Note: the PDK is modified. The flow below ran on ASAP7 with modified .lib files, in which the cells' delays, pin capacitances and power were randomly rescaled. The results are therefore not those of the original ASAP7. The other PDK files (.lef, .gds, wire RC) are unchanged.

## src/rtl/misc_seq_ctrl_if.sv

```systemverilog
// Sequencer <-> datapath/memory signal bundle for the MISC-V multi-cycle core.
// The master side is the sequencer: it consumes status/acks and drives strobes.
// The slave side is the datapath and memory environment around it.
interface misc_seq_ctrl_if #(
    parameter int RET_W = 16
);
    logic             i_run;
    logic [2:0]       i_opcode;
    logic             i_branch_taken;
    logic             i_imem_ack;
    logic             i_dmem_ack;

    logic             o_imem_req;
    logic             o_dmem_req;
    logic             o_dmem_we;
    logic             o_ir_we;
    logic             o_pc_inc;
    logic             o_pc_branch;
    logic             o_pc_jump;
    logic             o_reg_we;
    logic             o_retired;
    logic [RET_W-1:0] o_retired_cnt;
    logic             o_bus_error;
    logic [2:0]       o_state;

    modport master (
        input  i_run, i_opcode, i_branch_taken, i_imem_ack, i_dmem_ack,
        output o_imem_req, o_dmem_req, o_dmem_we, o_ir_we, o_pc_inc,
               o_pc_branch, o_pc_jump, o_reg_we, o_retired, o_retired_cnt,
               o_bus_error, o_state
    );

    modport slave (
        output i_run, i_opcode, i_branch_taken, i_imem_ack, i_dmem_ack,
        input  o_imem_req, o_dmem_req, o_dmem_we, o_ir_we, o_pc_inc,
               o_pc_branch, o_pc_jump, o_reg_we, o_retired, o_retired_cnt,
               o_bus_error, o_state
    );
endinterface

```

## src/rtl/misc_seq_ctrl.sv

```systemverilog
// Multi-cycle sequencer for the MISC-V core. Walks the shared datapath through
// FETCH/DECODE/EXEC/MEM/WB, decides when PC, IR, regfile and data memory are
// written, runs the memory req/ack handshakes with a timeout, and counts
// retired instructions. ALU/mux selects come from the separate decoder.
module misc_seq_ctrl #(
    parameter int MEM_TIMEOUT = 15,
    parameter int TO_W        = 4,
    parameter int RET_W       = 16
) (
    input logic           clk,
    input logic           rst_n,
    misc_seq_ctrl_if.master bus
);

    localparam logic [2:0] S_IDLE   = 3'd0;
    localparam logic [2:0] S_FETCH  = 3'd1;
    localparam logic [2:0] S_DECODE = 3'd2;
    localparam logic [2:0] S_EXEC   = 3'd3;
    localparam logic [2:0] S_MEM    = 3'd4;
    localparam logic [2:0] S_WB     = 3'd5;
    localparam logic [2:0] S_ERROR  = 3'd7;

    logic [2:0]       r_state;
    logic [2:0]       w_next_state;
    logic [TO_W-1:0]  r_wait_cnt;
    logic [RET_W-1:0] r_retired_cnt;

    logic w_in_wait;
    logic w_ack;
    logic w_timeout;
    logic w_is_sw;
    logic w_retire;
    logic w_imem_req;
    logic w_dmem_req;
    logic w_dmem_we;
    logic w_ir_we;
    logic w_pc_inc;
    logic w_pc_branch;
    logic w_pc_jump;
    logic w_reg_we;
    logic w_bus_error;

    assign w_is_sw   = (bus.i_opcode == 3'd3);
    assign w_in_wait = (r_state == S_FETCH) || (r_state == S_MEM);
    assign w_ack     = ((r_state == S_FETCH) && bus.i_imem_ack) ||
                       ((r_state == S_MEM)   && bus.i_dmem_ack);
    assign w_timeout = (MEM_TIMEOUT != 0) && (r_wait_cnt == TO_W'(MEM_TIMEOUT));

    // Next-state and strobe decode; ack-qualified strobes fire in the ack cycle itself.
    always_comb begin
        w_next_state = r_state;
        w_retire     = 1'b0;
        w_imem_req   = 1'b0;
        w_dmem_req   = 1'b0;
        w_dmem_we    = 1'b0;
        w_ir_we      = 1'b0;
        w_pc_inc     = 1'b0;
        w_pc_branch  = 1'b0;
        w_pc_jump    = 1'b0;
        w_reg_we     = 1'b0;
        w_bus_error  = 1'b0;
        case (r_state)
            S_IDLE: begin
                if (bus.i_run) w_next_state = S_FETCH;
            end
            S_FETCH: begin
                w_imem_req = 1'b1;
                if (bus.i_imem_ack) begin
                    w_ir_we      = 1'b1;
                    w_pc_inc     = 1'b1;
                    w_next_state = S_DECODE;
                end else if (w_timeout) begin
                    w_next_state = S_ERROR;
                end
            end
            S_DECODE: begin
                w_next_state = S_EXEC;
            end
            S_EXEC: begin
                case (bus.i_opcode)
                    3'd0, 3'd1: w_next_state = S_WB;
                    3'd2, 3'd3: w_next_state = S_MEM;
                    3'd4, 3'd5: begin
                        w_pc_branch = bus.i_branch_taken;
                        w_retire    = 1'b1;
                    end
                    default: begin
                        w_pc_jump = 1'b1;
                        w_retire  = 1'b1;
                    end
                endcase
            end
            S_MEM: begin
                w_dmem_req = 1'b1;
                w_dmem_we  = w_is_sw;
                if (bus.i_dmem_ack) begin
                    if (w_is_sw) w_retire = 1'b1;
                    else         w_next_state = S_WB;
                end else if (w_timeout) begin
                    w_next_state = S_ERROR;
                end
            end
            S_WB: begin
                w_reg_we = 1'b1;
                w_retire = 1'b1;
            end
            S_ERROR: begin
                w_bus_error = 1'b1;
            end
            default: begin
                w_next_state = S_IDLE;
            end
        endcase
        if (w_retire) w_next_state = bus.i_run ? S_FETCH : S_IDLE;
    end

    // State register; reset drops any in-flight instruction straight to IDLE.
    always_ff @(posedge clk or negedge rst_n) begin
        if (!rst_n) r_state <= S_IDLE;
        else        r_state <= w_next_state;
    end

    // Ack-less cycles in FETCH/MEM count up; anything else clears, so each access starts at 0.
    always_ff @(posedge clk or negedge rst_n) begin
        if (!rst_n)                  r_wait_cnt <= '0;
        else if (w_in_wait && !w_ack) r_wait_cnt <= r_wait_cnt + 1'b1;
        else                         r_wait_cnt <= '0;
    end

    // Retired-instruction counter, free-running with natural wrap.
    always_ff @(posedge clk or negedge rst_n) begin
        if (!rst_n)        r_retired_cnt <= '0;
        else if (w_retire) r_retired_cnt <= r_retired_cnt + 1'b1;
    end

    assign bus.o_imem_req    = w_imem_req;
    assign bus.o_dmem_req    = w_dmem_req;
    assign bus.o_dmem_we     = w_dmem_we;
    assign bus.o_ir_we       = w_ir_we;
    assign bus.o_pc_inc      = w_pc_inc;
    assign bus.o_pc_branch   = w_pc_branch;
    assign bus.o_pc_jump     = w_pc_jump;
    assign bus.o_reg_we      = w_reg_we;
    assign bus.o_retired     = w_retire;
    assign bus.o_retired_cnt = r_retired_cnt;
    assign bus.o_bus_error   = w_bus_error;
    assign bus.o_state       = r_state;

endmodule
```

## src/flat_wrapper.sv

```systemverilog
// flat-port wrapper written by rule: the top's interface ports become plain ports
module misc_seq_ctrl_flat 
#(
    parameter int MEM_TIMEOUT = 15,
    parameter int TO_W        = 4,
    parameter int RET_W       = 16
)
  (clk, rst_n, bus_i_run, bus_i_opcode, bus_i_branch_taken, bus_i_imem_ack, bus_i_dmem_ack, bus_o_imem_req, bus_o_dmem_req, bus_o_dmem_we, bus_o_ir_we, bus_o_pc_inc, bus_o_pc_branch, bus_o_pc_jump, bus_o_reg_we, bus_o_retired, bus_o_retired_cnt, bus_o_bus_error, bus_o_state);
  misc_seq_ctrl_if #(.RET_W(RET_W)) bus_i ();
  input logic clk;
  input logic rst_n;
  input wire logic [$bits(bus_i.i_run)-1:0] bus_i_run;
  input wire logic [$bits(bus_i.i_opcode)-1:0] bus_i_opcode;
  input wire logic [$bits(bus_i.i_branch_taken)-1:0] bus_i_branch_taken;
  input wire logic [$bits(bus_i.i_imem_ack)-1:0] bus_i_imem_ack;
  input wire logic [$bits(bus_i.i_dmem_ack)-1:0] bus_i_dmem_ack;
  output wire logic [$bits(bus_i.o_imem_req)-1:0] bus_o_imem_req;
  output wire logic [$bits(bus_i.o_dmem_req)-1:0] bus_o_dmem_req;
  output wire logic [$bits(bus_i.o_dmem_we)-1:0] bus_o_dmem_we;
  output wire logic [$bits(bus_i.o_ir_we)-1:0] bus_o_ir_we;
  output wire logic [$bits(bus_i.o_pc_inc)-1:0] bus_o_pc_inc;
  output wire logic [$bits(bus_i.o_pc_branch)-1:0] bus_o_pc_branch;
  output wire logic [$bits(bus_i.o_pc_jump)-1:0] bus_o_pc_jump;
  output wire logic [$bits(bus_i.o_reg_we)-1:0] bus_o_reg_we;
  output wire logic [$bits(bus_i.o_retired)-1:0] bus_o_retired;
  output wire logic [$bits(bus_i.o_retired_cnt)-1:0] bus_o_retired_cnt;
  output wire logic [$bits(bus_i.o_bus_error)-1:0] bus_o_bus_error;
  output wire logic [$bits(bus_i.o_state)-1:0] bus_o_state;
  assign bus_i.i_run = bus_i_run;
  assign bus_i.i_opcode = bus_i_opcode;
  assign bus_i.i_branch_taken = bus_i_branch_taken;
  assign bus_i.i_imem_ack = bus_i_imem_ack;
  assign bus_i.i_dmem_ack = bus_i_dmem_ack;
  assign bus_o_imem_req = bus_i.o_imem_req;
  assign bus_o_dmem_req = bus_i.o_dmem_req;
  assign bus_o_dmem_we = bus_i.o_dmem_we;
  assign bus_o_ir_we = bus_i.o_ir_we;
  assign bus_o_pc_inc = bus_i.o_pc_inc;
  assign bus_o_pc_branch = bus_i.o_pc_branch;
  assign bus_o_pc_jump = bus_i.o_pc_jump;
  assign bus_o_reg_we = bus_i.o_reg_we;
  assign bus_o_retired = bus_i.o_retired;
  assign bus_o_retired_cnt = bus_i.o_retired_cnt;
  assign bus_o_bus_error = bus_i.o_bus_error;
  assign bus_o_state = bus_i.o_state;
  misc_seq_ctrl #(.MEM_TIMEOUT(MEM_TIMEOUT), .TO_W(TO_W), .RET_W(RET_W)) u_core (.clk(clk), .rst_n(rst_n), .bus(bus_i));
endmodule
```

## config.mk

```make
export PLATFORM = asap7
export DESIGN_NAME = misc_seq_ctrl_flat
export DESIGN_NICKNAME = d
export VERILOG_FILES = /design/src/rtl/misc_seq_ctrl_if.sv /design/src/rtl/misc_seq_ctrl.sv /design/src/flat_wrapper.sv
export SDC_FILE = /design/constraint.sdc
export NUM_CORES = 1
export LEC_CHECK = 0
export ABC_AREA = 1
export BUFFER_PORTS_ARGS = -buffer_cell BUFx4_ASAP7_75t_R
export CAP_MARGIN = 20
export CORE_MARGIN = 1.2
export CORE_UTILIZATION = 50
export CORNER = WC
export DETAILED_ROUTE_END_ITERATION = 6
export GPL_ROUTABILITY_DRIVEN = 0
export PLACE_DENSITY = 0.83
export SLEW_MARGIN = 30
export SYNTH_ARGS = -nofsm -noshare
export SYNTH_HDL_FRONTEND = slang
export SYNTH_SLANG_ARGS = --single-unit
export WC_NLDM_LIB_FILES = /design/modified/asap7sc7p5t_AO_RVT_SS_nldm_211120.lib /design/modified/asap7sc7p5t_INVBUF_RVT_SS_nldm_220122.lib /design/modified/asap7sc7p5t_OA_RVT_SS_nldm_211120.lib /design/modified/asap7sc7p5t_SIMPLE_RVT_SS_nldm_211120.lib /design/modified/asap7sc7p5t_SEQ_RVT_SS_nldm_220123.lib
```

## constraint.sdc

```tcl
# times in ps, capacitances in fF
create_clock -name clk -period 336 [get_ports clk]
set_input_delay 16.8 -clock clk [delete_from_list [all_inputs] [get_ports clk]]
set_output_delay 16.8 -clock clk [all_outputs]
set_load 0.5 [all_outputs]
```

## asap7_excerpts/config.mk

```make
# Some lines of asap7/config.mk
# The design's config.mk overrides what is set with ?=.
export DONT_USE_CELLS          = *x1p*_ASAP7* *xp*_ASAP7*
export DONT_USE_CELLS          += SDF* ICG*
export IO_PLACER_H             ?= M4
export IO_PLACER_V             ?= M5
export PLACE_DENSITY ?= 0.60
export MIN_ROUTING_LAYER       ?= M2
export MIN_CLK_ROUTING_LAYER   ?= M4
export MAX_ROUTING_LAYER       ?= M7
```

## asap7_excerpts/tech.lef

```lef
# Some lines of asap7/lef/asap7_tech_1x_201209.lef
LAYER M2
  TYPE ROUTING ;
  DIRECTION HORIZONTAL ;
  WIDTH 0.018 ;
  PITCH 0.045 0.036 ;
END M2
LAYER M3
  TYPE ROUTING ;
  DIRECTION VERTICAL ;
  PITCH 0.036 ;
  WIDTH 0.018 ;
END M3
LAYER M4
  TYPE ROUTING ;
  DIRECTION HORIZONTAL ;
  PITCH 0.048 ;
  WIDTH 0.024 ;
END M4
LAYER M5
  TYPE ROUTING ;
  DIRECTION VERTICAL ;
  PITCH 0.048 ;
  WIDTH 0.024 ;
END M5
LAYER M6
  TYPE ROUTING ;
  DIRECTION HORIZONTAL ;
  PITCH 0.064 ;
  WIDTH 0.032 ;
END M6
LAYER M7
  TYPE ROUTING ;
  DIRECTION VERTICAL ;
  PITCH 0.064 ;
  WIDTH 0.032 ;
  TYPE ROUTING ;
  DIRECTION VERTICAL ;
END M7
# Some lines of asap7/lef/asap7sc7p5t_28_R_1x_220121a.lef
SITE asap7sc7p5t
  CLASS CORE ;
  SIZE 0.054 BY 0.270 ;
END asap7sc7p5t
```

## asap7_excerpts/setRC.tcl

```tcl
# Some lines of asap7/setRC.tcl
# kohm/um and fF/um, for estimates until the routed wires are extracted.
set_layer_rc -layer M2 -resistance 4.62311E-02 -capacitance 1.84542E-01
set_layer_rc -layer M3 -resistance 3.63251E-02 -capacitance 1.53955E-01
set_layer_rc -layer M4 -resistance 2.03083E-02 -capacitance 1.89434E-01
set_layer_rc -layer M5 -resistance 1.93005E-02 -capacitance 1.71593E-01
set_layer_rc -layer M6 -resistance 1.18619E-02 -capacitance 1.76146E-01
set_layer_rc -layer M7 -resistance 1.25311E-02 -capacitance 1.47030E-01
set_wire_rc -signal -resistance 3.23151E-02 -capacitance 1.73323E-01
set_wire_rc -clock -resistance 5.13971E-02 -capacitance 1.44549E-01
```

## asap7_excerpts/modified/cells.lib

```liberty
/* modified .lib: these are not the original PDK's values */
/* An excerpt, not the whole library; the values are the modified ones that the flow read. It holds,
   for a selection of cell families, the type with the most instances after synthesis (run 1). Some
   cells of the worst setup path after synthesis (run 1) are included. Delay tables are given for
   some arcs of that path, cut to the rows and columns near its slews and loads. Further tables are
   examples, with their first few index points only. Units and nominal conditions, the same in each
   file, are given once. Everything else is left out. */
/* /design/modified/asap7sc7p5t_AO_RVT_SS_nldm_211120.lib (modified) */
library (asap7sc7p5t_AO_RVT_SS_nldm_211120) {
  delay_model : table_lookup;
  capacitive_load_unit (1,ff);
  leakage_power_unit : "1pW";
  time_unit : "1ps";
  voltage_unit : "1V";
  nom_voltage : 0.63;
  lu_table_template (delay_template_7x7_x1) {
    variable_1 : input_net_transition;
    variable_2 : total_output_net_capacitance;
  }
  cell (AOI21x1_ASAP7_75t_R) {
    area : 0.11664;
    leakage_power () {
      value : 3129.17;
    }
    pin (Y) {
      direction : output;
      function : "(!A1 * !B) + (!A2 * !B)";
      timing () {
        related_pin : "A2";
        timing_sense : negative_unate;
        timing_type : combinational;
        cell_rise (delay_template_7x7_x1) {
          index_1 ("10, 20");
          index_2 ("0.36, 0.72");
          values ( \
            "11.6823, 13.6535", \
            "13.7962, 15.8106" \
          );
        }
        cell_fall (delay_template_7x7_x1) {
          index_1 ("20, 40");
          index_2 ("2.88, 5.76");
          values ( \
            "20.5057, 31.1073", \
            "24.9084, 35.5791" \
          );
        }
      }
    }
    pin (A1) {
      direction : input;
      capacitance : 1.01916;
    }
    pin (A2) {
      direction : input;
      capacitance : 0.876498;
    }
    pin (B) {
      direction : input;
      capacitance : 1.05569;
    }
  }
}
/* /design/modified/asap7sc7p5t_INVBUF_RVT_SS_nldm_220122.lib (modified) */
library (asap7sc7p5t_INVBUF_RVT_SS_nldm_211120) {
  lu_table_template (delay_template_7x7_x1) {
    variable_1 : input_net_transition;
    variable_2 : total_output_net_capacitance;
  }
  cell (BUFx2_ASAP7_75t_R) {
    area : 0.0729;
    leakage_power () {
      value : 2489.39;
    }
    pin (Y) {
      direction : output;
      function : "A";
      timing () {
        related_pin : "A";
        timing_sense : positive_unate;
        timing_type : combinational;
        cell_rise (delay_template_7x7_x1) {
          index_1 ("5, 10");
          index_2 ("1.44, 2.88, 5.76");
          values ( \
            "18.5494, 22.5756, 29.9177", \
            "19.9912, 24.0355, 31.302" \
          );
        }
      }
    }
    pin (A) {
      direction : input;
      capacitance : 0.552085;
    }
  }
  cell (INVx1_ASAP7_75t_R) {
    area : 0.04374;
    leakage_power () {
      value : 1089.02;
    }
    pin (Y) {
      direction : output;
      function : "!A";
    }
    pin (A) {
      direction : input;
      capacitance : 0.549828;
    }
  }
  cell (INVx4_ASAP7_75t_R) {
    area : 0.08748;
    pin (Y) {
      direction : output;
      function : "!A";
      timing () {
        related_pin : "A";
        timing_sense : negative_unate;
        timing_type : combinational;
        cell_rise (delay_template_7x7_x1) {
          index_1 ("40, 80");
          index_2 ("2.88, 5.76");
          values ( \
            "14.7951, 20.065", \
            "19.5197, 26.9157" \
          );
        }
      }
    }
    pin (A) {
      direction : input;
      capacitance : 2.06239;
    }
  }
}
/* /design/modified/asap7sc7p5t_OA_RVT_SS_nldm_211120.lib (modified) */
library (asap7sc7p5t_OA_RVT_SS_nldm_211120) {
  lu_table_template (delay_template_7x7_x1) {
    variable_1 : input_net_transition;
    variable_2 : total_output_net_capacitance;
  }
  cell (OAI21x1_ASAP7_75t_R) {
    area : 0.11664;
    leakage_power () {
      value : 4944.85;
    }
    pin (Y) {
      direction : output;
      function : "(!A1 * !A2) + (!B)";
      timing () {
        related_pin : "A1";
        timing_sense : negative_unate;
        timing_type : combinational;
        cell_rise (delay_template_7x7_x1) {
          index_1 ("5, 10");
          index_2 ("0.72, 1.44");
          values ( \
            "16.7744, 21.965", \
            "18.3404, 23.5064" \
          );
        }
      }
    }
    pin (A1) {
      direction : input;
      capacitance : 0.976828;
    }
    pin (A2) {
      direction : input;
      capacitance : 0.830649;
    }
    pin (B) {
      direction : input;
      capacitance : 1.10918;
    }
  }
}
/* /design/modified/asap7sc7p5t_SIMPLE_RVT_SS_nldm_211120.lib (modified) */
library (asap7sc7p5t_SIMPLE_RVT_SS_nldm_211120) {
  lu_table_template (delay_template_7x7_x1) {
    variable_1 : input_net_transition;
    variable_2 : total_output_net_capacitance;
  }
  power_lut_template (power_template_7x7_x1) {
    variable_1 : input_transition_time;
    variable_2 : total_output_net_capacitance;
  }
  cell (AND2x4_ASAP7_75t_R) {
    area : 0.1458;
    pin (Y) {
      direction : output;
      function : "(A * B)";
      timing () {
        related_pin : "B";
        timing_sense : positive_unate;
        timing_type : combinational;
        cell_rise (delay_template_7x7_x1) {
          index_1 ("40, 80");
          index_2 ("2.88, 5.76, 11.52");
          values ( \
            "33.703, 38.6806, 47.5447", \
            "41.5344, 46.6582, 55.6804" \
          );
        }
      }
    }
    pin (A) {
      direction : input;
      capacitance : 1.06715;
    }
    pin (B) {
      direction : input;
      capacitance : 1.02466;
    }
  }
  cell (AND3x1_ASAP7_75t_R) {
    area : 0.08748;
    leakage_power () {
      value : 3663.95;
    }
    pin (Y) {
      direction : output;
      function : "(A * B * C)";
    }
    pin (A) {
      direction : input;
      capacitance : 0.614508;
    }
    pin (B) {
      direction : input;
      capacitance : 0.572469;
    }
    pin (C) {
      direction : input;
      capacitance : 0.571584;
    }
  }
  cell (NAND2x1_ASAP7_75t_R) {
    area : 0.08748;
    leakage_power () {
      value : 2508.95;
    }
    pin (Y) {
      direction : output;
      function : "(!A) + (!B)";
      timing () {
        related_pin : "B";
        timing_sense : negative_unate;
        timing_type : combinational;
        cell_fall (delay_template_7x7_x1) {
          index_1 ("10, 20");
          index_2 ("0.72, 1.44, 2.88");
          values ( \
            "8.66368, 11.2717, 16.4198", \
            "11.0584, 14.0302, 19.1749" \
          );
        }
      }
    }
    pin (A) {
      direction : input;
      capacitance : 1.13763;
    }
    pin (B) {
      direction : input;
      capacitance : 1.13707;
    }
  }
  cell (NOR2x1_ASAP7_75t_R) {
    area : 0.08748;
    leakage_power () {
      value : 3340.75;
    }
    pin (Y) {
      direction : output;
      function : "(!A * !B)";
      timing () {
        related_pin : "A";
        timing_sense : negative_unate;
        timing_type : combinational;
        cell_rise (delay_template_7x7_x1) {
          index_1 ("5, 10");
          index_2 ("0.72, 1.44");
          values ( \
            "11.9924, 15.9915", \
            "13.396, 17.4248" \
          );
        }
      }
      internal_power () {
        related_pin : "B";
        rise_power (power_template_7x7_x1) {
          index_1 ("5, 10, 20");
          index_2 ("0.72, 1.44, 2.88");
          values ( \
            "0.162947, 0.165319, 0.166621", \
            "0.158578, 0.161423, 0.163803", \
            "0.155054, 0.157368, 0.160921" \
          );
        }
      }
    }
    pin (A) {
      direction : input;
      capacitance : 1.14705;
    }
    pin (B) {
      direction : input;
      capacitance : 1.1659;
    }
  }
  cell (OR4x1_ASAP7_75t_R) {
    area : 0.10206;
    leakage_power () {
      value : 2974.9;
    }
    pin (Y) {
      direction : output;
      function : "(A) + (B) + (C) + (D)";
      timing () {
        related_pin : "A";
        timing_sense : positive_unate;
        timing_type : combinational;
        cell_rise (delay_template_7x7_x1) {
          index_1 ("5, 10, 20");
          index_2 ("0.72, 1.44, 2.88");
          values ( \
            "17.2065, 21.5622, 29.9067", \
            "18.8792, 23.2357, 31.6256", \
            "22.0352, 26.4007, 34.6936" \
          );
        }
      }
    }
    pin (A) {
      direction : input;
      capacitance : 0.576148;
    }
    pin (B) {
      direction : input;
      capacitance : 0.530275;
    }
    pin (C) {
      direction : input;
      capacitance : 0.526087;
    }
    pin (D) {
      direction : input;
      capacitance : 0.545944;
    }
  }
  cell (TIEHIx1_ASAP7_75t_R) {
    area : 0.04374;
    leakage_power () {
      value : 2.11033;
    }
    pin (H) {
      direction : output;
      function : "1";
    }
  }
  cell (XOR2x2_ASAP7_75t_R) {
    area : 0.16038;
    leakage_power () {
      value : 5595.6;
    }
    pin (Y) {
      direction : output;
      function : "(A * !B) + (!A * B)";
      timing () {
        related_pin : "A";
        timing_sense : positive_unate;
        timing_type : combinational;
        when : "!B";
        cell_rise (delay_template_7x7_x1) {
          index_1 ("5, 10");
          index_2 ("1.44, 2.88, 5.76");
          values ( \
            "20.7338, 24.5661, 31.1692", \
            "21.6481, 25.4722, 32.0706" \
          );
        }
      }
      internal_power () {
        related_pin : "B";
        when : "!A";
        rise_power (power_template_7x7_x1) {
          index_1 ("5, 10");
          index_2 ("1.44, 2.88");
          values ( \
            "0.144014, 0.148419", \
            "0.14313, 0.147357" \
          );
        }
      }
    }
    pin (A) {
      direction : input;
      capacitance : 1.03365;
    }
    pin (B) {
      direction : input;
      capacitance : 1.09941;
    }
  }
}
/* /design/modified/asap7sc7p5t_SEQ_RVT_SS_nldm_220123.lib (modified) */
library (asap7sc7p5t_SEQ_RVT_SS_nldm_220123) {
  lu_table_template (delay_template_7x7) {
    variable_1 : input_net_transition;
    variable_2 : total_output_net_capacitance;
  }
  power_lut_template (passive_power_template_7x1) {
    variable_1 : input_transition_time;
  }
  cell (DFFASRHQNx1_ASAP7_75t_R) {
    area : 0.37908;
    leakage_power () {
      value : 7768.52;
    }
    pin (QN) {
      direction : output;
      function : "IQN";
      timing () {
        related_pin : "CLK";
        timing_sense : non_unate;
        timing_type : rising_edge;
        cell_fall (delay_template_7x7) {
          index_1 ("5, 10");
          index_2 ("1.44, 2.88, 5.76");
          values ( \
            "87.0074, 100.777, 120.711", \
            "88.8051, 102.578, 122.497" \
          );
        }
      }
    }
    pin (CLK) {
      direction : input;
      capacitance : 0.525118;
      internal_power () {
        when : "(!D * !RESETN * !SETN * !QN)";
        rise_power (passive_power_template_7x1) {
          index_1 ("5, 10, 20");
          values ( \
            "0.129483, 0.128525, 0.127006" \
          );
        }
      }
    }
    pin (D) {
      direction : input;
      capacitance : 0.638651;
    }
    pin (RESETN) {
      direction : input;
      capacitance : 0.85187;
    }
    pin (SETN) {
      direction : input;
      capacitance : 1.24196;
    }
    ff (IQN,IQNN) {
      clear : "!SETN";
      clocked_on : "CLK";
      next_state : "!D";
      preset : "!RESETN";
    }
  }
}
```

The following results are with the modified .lib, not the original.
; ---- Cells and area after synthesis (run 1), for the excerpt's cell types
[synth_cells_by_type]
columns = cell_type, n, area_um2
row1 = INVx1, 30, 1.312
row2 = DFFASRHQNx1, 23, 8.719
row3 = NOR2x1, 20, 1.750
row4 = XOR2x2, 13, 2.085
row5 = AND3x1, 13, 1.137
row6 = AOI21x1, 10, 1.166
row7 = NAND2x1, 10, 0.875
row8 = OAI21x1, 3, 0.350
row9 = AND2x4, 2, 0.292
row10 = BUFx2, 2, 0.146
row11 = OR4x1, 1, 0.102
row12 = INVx4, 1, 0.087
row13 = TIEHIx1, 1, 0.044
row14 = other types (16), 33, 4.243
row15 = all cells, 162, 22.307

; ---- Worst setup path after synthesis (run 1), arc by arc
; No wires, ideal clock.
[synth_launch]
path_type = register to register
launch_clk_at_ps = 0.0
[synth_arcs]
columns = cell_type, arc, edge_in_out, in_slew_ps, fanout, output_load_fF, arc_delay_ps
row1 = DFFASRHQNx1, CLK->QN, rise->fall, 0.0, 6, 5.26, 115.4
row2 = INVx4, A->Y, fall->rise, 79.8, 8, 5.48, 26.2
row3 = AND3x2, B->Y, rise->rise, 31.8, 4, 3.00, 48.3
row4 = AOI21x1, A2->Y, rise->fall, 31.1, 2, 3.00, 23.4
row5 = NAND2x2, A->Y, fall->rise, 31.5, 9, 8.95, 39.8
row6 = AND2x4, B->Y, rise->rise, 61.2, 3, 3.15, 38.3
row7 = NAND2x1, B->Y, rise->fall, 18.2, 1, 0.87, 11.3
row8 = AOI21x1, A2->Y, fall->rise, 13.4, 1, 0.64, 13.9
[synth_capture]
arrival_ps = 316.6
t_required_ps = 300.3
setup_slack_ps = -16.3

The following results are with the modified .lib, not the original.
==> results of run 1 <==
==> metrics by stage <==
step	std cells	total power, mW	util (%)
final	299	0.2627	73.26
after global routing	299	0.2767	73.26
after CTS	295	0.2537	71.55
after detailed placement	279	0.2107	68.14
after global placement	279	0.2093	68.14
after floorplan	184	0.1651	-
==> how the worst min path moves through the flow <==
stage / end / slack, ps / cells past startpoint
global route: u_core.bus.o_state[0]$_DFFE_PN0P_ / 1 / 4
detailed placement: u_core.bus.o_retired_cnt[4]$_DFFE_PN0P_ / 29 / 1
finish: u_core.bus.o_state[0]$_DFFE_PN0P_ / 2 / 4
floorplan: u_core.bus.o_retired_cnt[0]$_DFFE_PN0P_ / -11 / 0
global placement: u_core.bus.o_retired_cnt[4]$_DFFE_PN0P_ / 29 / 1
CTS: u_core.bus.o_state[0]$_DFFE_PN0P_ / 2 / 4
==> metal layers <==
metal | wire (um) | GRT usage [%] | share of wire (%)
M2 | 141 | 12.85 | 34
M3 | 214 | 14.38 | 52
M4 | 38 | 2.312 | 9.3
M5 | 16 | 2.036 | 3.9
M6 | 0 | 0 | 0
M7 | 0 | 0 | 0
==> repair_timing <==
action	CTS	global route
setup buffers	8	4
resized for setup	11	14
cloned	1	0
hold buffers	3	0
pin swaps	5	12
hold endpoints to repair	24	0
setup endpoints to repair	20	17
==> state kept, by name (all words and copies together), names as in the netlist <==
signal and count:
u_core.bus.o_retired_cnt 16, u_core.r_wait_cnt 4, u_core.bus.o_state 3
==> logic make-up (layout without fill, tap and decap cells) <==
kind of cell / count (synthesis) / after routing / synth area share [%]
AOI/OAI and AO/OA: 19 / 19 / 9.673
xor gates and xnor gates: 14 / 14 / 10.13
buffers and inverters: 39 / 106 / 10.07
DFF: 23 / 23 / 39.08
other: 1 / 23 / 0.1961
and+or+nand+nor: 66 / 66 / 30.85
==> cells in the mapped netlist (all sizes together) <==
| cell | count |
|---|---|
| AND3 | 16 |
| XOR2 | 14 |
| NAND3 | 7 |
| NOR2 | 20 |
| AND2 | 9 |
| AO21 | 3 |
| TIEHI | 1 |
| DFFASRHQN | 23 |
| AOI211 | 1 |
| OR4 | 1 |
| OAI21 | 3 |
| BUF | 4 |
| AND4 | 2 |
| NAND2 | 11 |
| AOI21 | 10 |
| INV | 35 |
| OA21 | 2 |
==> final cells by class <==
| cell class | instances | area, um2 | area share [%] |
|---|---|---|---|
| inverter | 35 | 1.706 | 5.455 |
| sequential | 23 | 8.719 | 27.88 |
| multi-input combinational | 99 | 11.63 | 37.20 |
| tap | 48 | 1.400 | 4.476 |
| tie | 23 | 1.006 | 3.217 |
| clock buffer | 3 | 0.2187 | 0.6993 |
| timing repair buffer | 67 | 6.517 | 20.84 |
| clock inverter | 1 | 0.07290 | 0.2331 |
==> power by group <==
part	internal, mW	switching, mW	total, mW
sequential	0.0441	0.0141	0.0582
combinational	0.0802	0.0961	0.177
clock	0.00570	0.0219	0.0276
==> critical path, cell delays in order, from the launching register on <==
cell and delay [ps]:
DFFASRHQNx1 96, BUFx3 31, BUFx2 30, NOR2x2 16, BUFx2 21, AND3x1 37, AO21x1 35, AND3x1 39
==> run_results.csv, run 1 <==
group,metric,value,unit
synthesis,post_synth_num_cell_types,29,
timing,max-slew-margin-rel,56.31,%
power_and_ir_drop,peakVddDrop,2.620,mV
layout,finalInstanceArea,31.27,um2
layout,fillCellCount,225,
synthesis,ys_ff_latch,23,
run_status,outcome,"finished clean",
critical_path,rr_worst_depth,7,
layout,antenna_cells_inserted,0,
cts,worst_skew_pair.late_latency,58,ps
timing,grt_setup_unrepaired,"yes",
critical_path,rr_startpoint,"u_core.bus.o_state[0]$_DFFE_PN0P_",
cts,ctsHtreeMaxLevel,1,
cts,root_buffer,"BUFx2",
route,detail_route.wirelength,410,um
critical_path,crit_arrival,364,ps
critical_path,critical_path.max_fanout,4,
timing,setup_slack,4.515,ps
timing,slew_viol_final,0,
synthesis,netlist.area_leader.share,39.08,%
global_route,grtUsageTotal,6.545,%
floorplan,dieWidth,9.079,um
power_and_ir_drop,cellLeakagePower,699.9,nW
layout,drive_gt1_share,43.43,%
floorplan,placement_rows,24,
cts,clkSinkCount,23,
synthesis,mean_post_synth_cell_area,0.1377,um2
floorplan,die_height,9.079,um
job,max_cap_viol_count,0,
timing,final.hold.worst_slack,2.025,ps
floorplan,ios,38,
synthesis,yosys_warnings,1,
critical_path,startpoint,"u_core.bus.o_state[0]$_DFFE_PN0P_",
synthesis,synth-seq-area-share,39.08,%
timing,max_freq,3017,MHz
timing,min_period_over_period,98.66,%
route,drc,0,
layout,num-nets-final,261,
critical_path,critical_path.endpoint,"u_core.r_wait_cnt[1]$_DFF_PN0_",
route,route.detailed.wl_per_inst,1.371,um
placement,dp_hpwl,324.7,um
critical_path,cp_data_required_time,368,ps
synthesis,syn-cell-area,22.31,um2
critical_path,worst-setup-path-type,"reg -> reg",
placement,place_ws,-16.34,ps
route,via_count,1587,
cts,number_of_clock_buffers_inserted_by_tritoncts,3,
route,ant_nets,0,
timing,finalSetupViolations,0,
placement,post_dp_cell_area,29.09,um2
placement,port_buffers,37,
global_route,vias_in_the_first_global_route,1583,
synthesis,postSynthCellCount,162,
layout,final_cell_mix,"BUFx4 (34), INVx1 (29), DFFASRHQNx1 (23), TIEHIx1 (23), BUFx2 (20)",
global_route,globalRoute.totalOverflow,0,
critical_path,capturing_element_type_of_the_critical_path,"flip-flop",
timing,final.setup_skew,6.745,ps
cts,worst_setup_hold_path_clk_slew,53,ps
cts,tritoncts,"built",
route,drt_first_pass_iters,4,
route,drtIter0Drc,7,
hold_path,min_from,"bus_i_run",
timing,post-route-min-period,331.5,ps
synthesis,post_synth_main_area_contributors,"DFFASRHQNx1 (39%), XOR2x2 (9.3%), NOR2x1 (7.8%), INVx1 (5.9%), AOI21x1 (5.2%)",
floorplan,die-area,82.43,um2
timing,worst_pin_slew,139.8,ps
critical_path,ff2ff_setup_slack,5,ps
global_route,wire_length_of_the_first_global_routing_pass,689,um
synthesis,synth_top_cell_by_area,"DFFASRHQNx1",
layout,area_growth_synth_to_finish,40.20,%
hold_path,holdCritPathClass,"in -> reg",
global_route,grt_start_max_net_pins,24,
route,routed_via_density,5.308,
timing,tns,0,ps
power_and_ir_drop,power_density,8398,mW/mm2
critical_path,timing.critical_path.from_type,"flip-flop",
timing,final-hold-violation-count,0,
cts,cts.path.max_buffers,2,
critical_path,r2r_end,"u_core.r_wait_cnt[1]$_DFF_PN0_",
floorplan,start_util,52.25,%
layout,layout_commonest_cell,"BUFx4",
floorplan,placeableCoreArea,42.69,um2
No activity file was read; power rests on OpenSTA's default activity.
==> inputs of run 2 (changes only) <==
--- a/config.mk
+++ b/config.mk
@@ -8,11 +8,13 @@
 export ABC_AREA = 1
 export BUFFER_PORTS_ARGS = -buffer_cell BUFx4_ASAP7_75t_R
 export CAP_MARGIN = 20
+export CORE_ASPECT_RATIO = 0.5
 export CORE_MARGIN = 1.2
 export CORE_UTILIZATION = 50
 export CORNER = WC
 export DETAILED_ROUTE_END_ITERATION = 6
 export GPL_ROUTABILITY_DRIVEN = 0
+export MAX_ROUTING_LAYER = M5
 export PLACE_DENSITY = 0.83
 export SLEW_MARGIN = 30
 export SYNTH_ARGS = -nofsm -noshare
The following results are with the modified .lib, not the original.
==> run 2 against run 1 <==
  * Die area grew 2.4%
  * Clock skew fell by 0.084 ps
  * Sequential cell count did not move
  * Largest power group unchanged
==> run_results.csv, run 2 (synthesis results as in run 1) <==
group,metric,value,unit
run_status,outcome,"finished clean",
global_route,grtUsageTotal,8.756,%
layout,final_cell_mix,"BUFx4 (36), INVx1 (31), BUFx2 (24)",
power_and_ir_drop,cellLeakagePower,705.0,nW
layout,drive_gt1_share,43.25,%
critical_path,critical_path.max_fanout,5,
global_route,wire_length_of_the_first_global_routing_pass,722,um
timing,grt_setup_unrepaired,"yes",
power_and_ir_drop,power.switching,0.1367,mW
global_route,vias_in_the_first_global_route,1575,
cts,root_buffer,"BUFx2",
power_and_ir_drop,share_comb_of_total_power,68.4,%
cts,cts.path.max_buffers,2,
power_and_ir_drop,netSwitchingFraction,50.65,%
placement,dp_hpwl,352.9,um
timing,slew_viol_final,0,
route,routed_via_density,5.965,
power_and_ir_drop,clock_power_share,9.8,%
timing,tns,0,ps
route,drc,0,
critical_path,crit_arrival,367,ps
power_and_ir_drop,internal-power,0.1325,mW
critical_path,critical-path-max-stage-delay,93,ps
timing,final.setup_skew,6.661,ps
route,route.detailed.wl_per_inst,1.658,um
layout,num-nets-final,262,
floorplan,placement_rows,16,
floorplan,die_height,7.123,um
timing,final-hold-violation-count,0,
layout,layout_commonest_cell,"BUFx4",
power_and_ir_drop,peakVddDrop,3.432,mV
floorplan,dieWidth,11.85,um
timing,final.hold.worst_slack,2.694,ps
floorplan,ios,38,
layout,largest_reg_flops,16,
cts,worst_skew_pair.late_latency,58,ps
floorplan,start_util,54.96,%
cts,tritoncts,"built",
critical_path,critPathSlowestCell,"DFFASRHQNx1",
critical_path,timing.critical_path.from_type,"flip-flop",
cts,clkSinkCount,23,
layout,antenna_cells_inserted,0,
power_and_ir_drop,pwr-share-seq,21.8,%
timing,max-slew-margin-rel,56.18,%
critical_path,cp_data_required_time,368,ps
timing,min_period_over_period,99.77,%
timing,worst_pin_slew,140.2,ps
placement,port_buffers,37,
floorplan,placeableCoreArea,40.59,um2
timing,max_freq,2983,MHz
job,max_cap_viol_count,0,
critical_path,ff2ff_setup_slack,0.8,ps
critical_path,cp_top_family,"simple AND/OR/NAND/NOR gates",
timing,post-route-min-period,335.2,ps
route,drt_first_pass_iters,3,
critical_path,capturing_element_type_of_the_critical_path,"flip-flop",
layout,area_growth_synth_to_finish,38.76,%
route,via_count,1694,
timing,finalSetupViolations,0,
cts,worst_setup_hold_path_clk_slew,50,ps
critical_path,path_cells,"BUFx3 > INVx4 > AND3x4 > AOI21x1 > NAND2x2 > BUFx6f > AND3x1 > XOR2x2",
cts,number_of_clock_buffers_inserted_by_tritoncts,3,
route,ant_nets,0,
critical_path,worst-path-buf-inv,3,
floorplan,die-area,84.38,um2
hold_path,holdCritPathClass,"in -> reg",
power_and_ir_drop,power_density,8718,mW/mm2
route,detail_route.wirelength,471,um
route,drtIter0Drc,22,
critical_path,worst-setup-path-type,"reg -> reg",
cts,ctsHtreeMaxLevel,1,
global_route,globalRoute.totalOverflow,0,
global_route,grt_start_max_net_pins,24,
## run 2: changes by cell type in the layout (fill, tap and decap cells not counted)
cell	previous run	this run
BUFx2	20	24
BUFx3	7	4
BUFx4	34	36
BUFx4f	4	2
INVx1	29	31
INVx3	2	0
BUFx12f	0	1
BUFx6f	5	4
INVx2	3	2
INVx4	1	2
NOR2x1	18	17
NOR2x2	2	3
## run 2: worst paths after layout
path / start / end / depth (start not counted)
setup / recovery: u_core.bus.o_state[0]$_DFFE_PN0P_ / u_core.bus.o_retired_cnt[10]$_DFFE_PN0P_ / 8
hold / removal: bus_i_run / u_core.bus.o_state[0]$_DFFE_PN0P_ / 4
setup reg to reg: u_core.bus.o_state[0]$_DFFE_PN0P_ / u_core.bus.o_retired_cnt[10]$_DFFE_PN0P_ / 8
hold reg to reg: u_core.bus.o_retired_cnt[5]$_DFFE_PN0P_ / u_core.bus.o_retired_cnt[5]$_DFFE_PN0P_ / 1
max in group asynchronous: rst_n / u_core.bus.o_state[2]$_DFFE_PN0P_ / 3
min in group asynchronous: rst_n / u_core.bus.o_retired_cnt[8]$_DFFE_PN0P_ / 3
## run 2: area by class of cell
type | instances | area [um2]
clock buffers | 3 | 0.2187
clock inverters | 1 | 0.04374
fillers | 194 | 9.637
inverters | 35 | 1.706
multi-input cells | 99 | 11.69
flip-flops and latches | 23 | 8.719
well taps | 32 | 0.9331
tie cells | 23 | 1.006
repair buffers | 68 | 6.634
## run 2: repair_timing
| action | CTS | global route |
|---|---|---|
| pin swaps | 3 | 6 |
| hold buffers | 3 | 0 |
| endpoints found under the hold margin | 24 | 0 |
| resized for setup | 6 | 16 |
| setup endpoints to repair | 8 | 23 |
| setup buffers | 5 | 5 |
| cloned | 0 | 1 |
## run 2: worst register-to-register path, delay by kind of cell, from the launching register on
kind,cells,stage delay (ps)
buffers and inverters,3,71
DFF,1,93
xor gates and xnor gates,1,23
AOI/OAI and AO/OA,1,22
and+or+nand+nor,3,101
## run 2: per-stage QoR
stage | worst slack [ps] | power, mW | std cells | util, % | cell area (um2)
after floorplan | -12.77 | 0.1651 | 184 | - | 23.37
after global placement | 2.982 | 0.2132 | 266 | 71.12 | 28.87
after detailed placement | -0.9980 | 0.2161 | 266 | 71.12 | 28.87
after CTS | -3.211 | 0.2497 | 278 | 73.49 | 29.83
after global routing | -5.627 | 0.2831 | 284 | 76.26 | 30.95
final | 0.7593 | 0.2698 | 284 | 76.26 | 30.95
## run 2: power groups by stage
| stage | Combinational, mW | Clock, mW | Sequential [mW] |
|---|---|---|---|
| 3_5_place_dp | 0.157 | 0 | 0.0589 |
| 2_1_floorplan | 0.102 | 0 | 0.0635 |
| 3_3_place_gp | 0.155 | 0 | 0.0583 |
| 4_1_cts | 0.165 | 0.0267 | 0.0579 |
| 5_1_grt | 0.194 | 0.0289 | 0.0599 |
| 6_report | 0.184 | 0.0265 | 0.0589 |
## run 2: routing by layer
metal	part of all wire, %	up-vias	wire [um]	GRT usage, %
M6	0	0	0	-
M4	8.9	28	42	2.415
M5	4.2	0	20	2.766
M3	53	101	251	14.24
M7	0	-	0	-
M2	33	916	156	13.25
M1	-	649	-	-
==> inputs of run 3 (changes only) <==
--- a/config.mk
+++ b/config.mk
@@ -16,6 +16,7 @@
 export GPL_ROUTABILITY_DRIVEN = 0
 export MAX_ROUTING_LAYER = M5
 export PLACE_DENSITY = 0.83
+export SETUP_SLACK_MARGIN = 40.0
 export SLEW_MARGIN = 30
 export SYNTH_ARGS = -nofsm -noshare
 export SYNTH_HDL_FRONTEND = slang
The following results are with the modified .lib, not the original.
==> run 3 against run 2 <==
  * Maximum frequency is 0.16% lower
  * Global-route usage is 0.11 points higher
  * Worst setup slack worse by 0.55 ps
  * Sequential power is 2% lower
  * Utilization is 4.1 points higher
  * Critical path type is now reg -> out
  * Highest routed layer unchanged
==> run_results.csv, run 3 (synthesis results as in run 1) <==
group,metric,value,unit
run_status,outcome,"finished clean",
critical_path,cp_top_family,"flip-flops",
critical_path,r2r_end,"u_core.bus.o_retired_cnt[10]$_DFFE_PN0P_",
layout,final_cell_mix,"BUFx4 (31), INVx1 (30), DFFASRHQNx1 (23), TIEHIx1 (23), BUFx2 (20)",
timing,max_freq,2978,MHz
power_and_ir_drop,power.switching,0.1439,mW
cts,cts.path.max_buffers,2,
critical_path,rr_startpoint,"u_core.bus.o_state[2]$_DFFE_PN0P_",
timing,post-route-min-period,335.8,ps
floorplan,dieWidth,11.85,um
floorplan,placement_rows,16,
hold_path,holdCritPathClass,"in -> reg",
hold_path,min_from,"bus_i_run",
floorplan,placeableCoreArea,40.59,um2
timing,final-hold-violation-count,0,
cts,number_of_clock_buffers_inserted_by_tritoncts,3,
hold_path,timing.hold.worst_endpoint,"u_core.bus.o_state[0]$_DFFE_PN0P_",
placement,post_dp_cell_area,29.19,um2
layout,largest_reg_flops,16,
cts,root_buffer,"BUFx2",
route,detail_route.wirelength,495,um
global_route,vias_in_the_first_global_route,1658,
placement,place_ws,-1.146,ps
floorplan,die_height,7.123,um
layout,antenna_cells_inserted,0,
layout,num-nets-final,271,
timing,worst_pin_slew,141.7,ps
critical_path,rr_worst_depth,8,
critical_path,worst-setup-path-type,"reg -> out",
placement,dp_hpwl,349.9,um
global_route,wire_length_of_the_first_global_routing_pass,749,um
layout,area_growth_synth_to_finish,46.28,%
power_and_ir_drop,power_density,8961,mW/mm2
power_and_ir_drop,netSwitchingFraction,49.22,%
critical_path,timing.critical_path.from_type,"flip-flop",
timing,slew_viol_final,0,
timing,grt_setup_unrepaired,"yes",
layout,fillCellCount,186,
timing,final.setup_skew,6.091,ps
global_route,globalRoute.totalOverflow,0,
timing,min_period_over_period,99.94,%
hold_path,holdPathStages,4,
timing,final.hold.worst_slack,3.348,ps
critical_path,critical-path-max-stage-delay,103,ps
layout,layout_commonest_cell,"BUFx4",
power_and_ir_drop,pwr-share-seq,19.7,%
critical_path,ff2ff_setup_slack,1,ps
critical_path,crit_arrival,319,ps
critical_path,path_cells,"BUFx6f > INVx5 > AND3x4 > NAND3x2 > NAND2x2 > BUFx6f > BUFx6f",
route,drtIter0Drc,28,
floorplan,start_util,54.96,%
critical_path,cp_data_required_time,319,ps
floorplan,die-area,84.38,um2
timing,max-slew-margin-rel,55.73,%
layout,finalInstanceArea,32.63,um2
cts,ctsHtreeMaxLevel,1,
layout,drive_gt1_share,46.36,%
power_and_ir_drop,clock_power_share,9.3,%
cts,worst_setup_hold_path_clk_slew,53,ps
timing,setup_slack,0.2110,ps
job,max_cap_viol_count,0,
route,drt_first_pass_iters,4,
critical_path,worst-path-buf-inv,4,
power_and_ir_drop,peakVddDrop,4.290,mV
power_and_ir_drop,share_comb_of_total_power,70.9,%
timing,finalSetupViolations,0,
route,routed_via_density,5.863,
placement,port_buffers,37,
route,via_count,1718,
critical_path,capturing_element_type_of_the_critical_path,"output pin",
critical_path,critPathSlowestCell,"DFFASRHQNx1",
global_route,grtUsageTotal,8.862,%
route,route.detailed.wl_per_inst,1.689,um
power_and_ir_drop,internal-power,0.1477,mW
global_route,grt_start_max_net_pins,24,
critical_path,critPathMostFrequentCell,"BUFx6f",
route,drc,0,
cts,clkSinkCount,23,
cts,worst_skew_pair.late_latency,57,ps
power_and_ir_drop,cellLeakagePower,777.6,nW
critical_path,critical_path.max_fanout,4,
route,ant_nets,0,
power_and_ir_drop,design_power_total,0.2924,mW
cts,tritoncts,"built",
floorplan,ios,38,
run 3: per-layer routing:
metal / global-route usage, % / vias to the layer above / routed length [um]
M1: - / 666 / -
M2: 13.32 / 915 / 167
M3: 15.34 / 111 / 264
M4: 1.498 / 26 / 41
M5: 2.664 / 0 / 21
M6: - / 0 / 0
M7: - / - / 0
run 3: timing repair:
action | in CTS | in global routing
resized for setup | 36 | 20
endpoints found under the hold margin | 24 | 0
endpoints found under the setup margin | 31 | 32
setup buffers | 14 | 4
pin swaps | 13 | 10
hold buffers | 3 | 0
run 3: worst max-delay path by stage:
stage                                                         end  cells after the start                               from
final                                               bus_o_retired                      7  u_core.bus.o_state[2]$_DFFE_PN0P_
after global routing                                bus_o_retired                      7  u_core.bus.o_state[1]$_DFFE_PN0P_
after CTS                                         bus_o_pc_branch                      6  u_core.bus.o_state[1]$_DFFE_PN0P_
after detailed placement        u_core.bus.o_state[0]$_DFFE_PN0P_                      8  u_core.bus.o_state[2]$_DFFE_PN0P_
after global placement          u_core.bus.o_state[0]$_DFFE_PN0P_                      8  u_core.bus.o_state[2]$_DFFE_PN0P_
after floorplan           u_core.bus.o_retired_cnt[8]$_DFFE_PN0P_                      7  u_core.bus.o_state[2]$_DFFE_PN0P_
run 3: power groups by stage:
stage	Combinational [mW]	Clock [mW]	Sequential [mW]
4_1_cts	0.194	0.0265	0.0577
2_1_floorplan	0.104	0	0.0644
3_3_place_gp	0.156	0	0.0597
3_5_place_dp	0.159	0	0.0604
5_1_grt	0.218	0.0289	0.0590
6_report	0.207	0.0272	0.0577
run 3: final cells by class:
class	instances	area [um2]	area share (%)
clock inverters	1	0.04374	0.1340
inverters	35	1.720	5.273
flip-flops and latches	23	8.719	26.72
clock buffers	3	0.2187	0.6702
repair buffers	77	8.106	24.84
well taps	32	0.9331	2.860
multi-input cells	99	11.88	36.42
tie cells	23	1.006	3.083
run 3: tightest hold or removal path, stage by stage:
cell and delay (ps):
BUFx2 18, BUFx4 29, AOI21x1 15, OAI21x1 12
run 3: per-stage QoR:
| step | utilization [%] | TNS, ps | instances |
|---|---|---|---|
| floorplan | - | -71.21 | 184 |
| global placement | 71.91 | 0 | 268 |
| detailed placement | 71.91 | -1.146 | 268 |
| CTS | 78.30 | 0 | 289 |
| global route | 80.39 | -50.92 | 293 |
| finish | 80.39 | 0 | 293 |
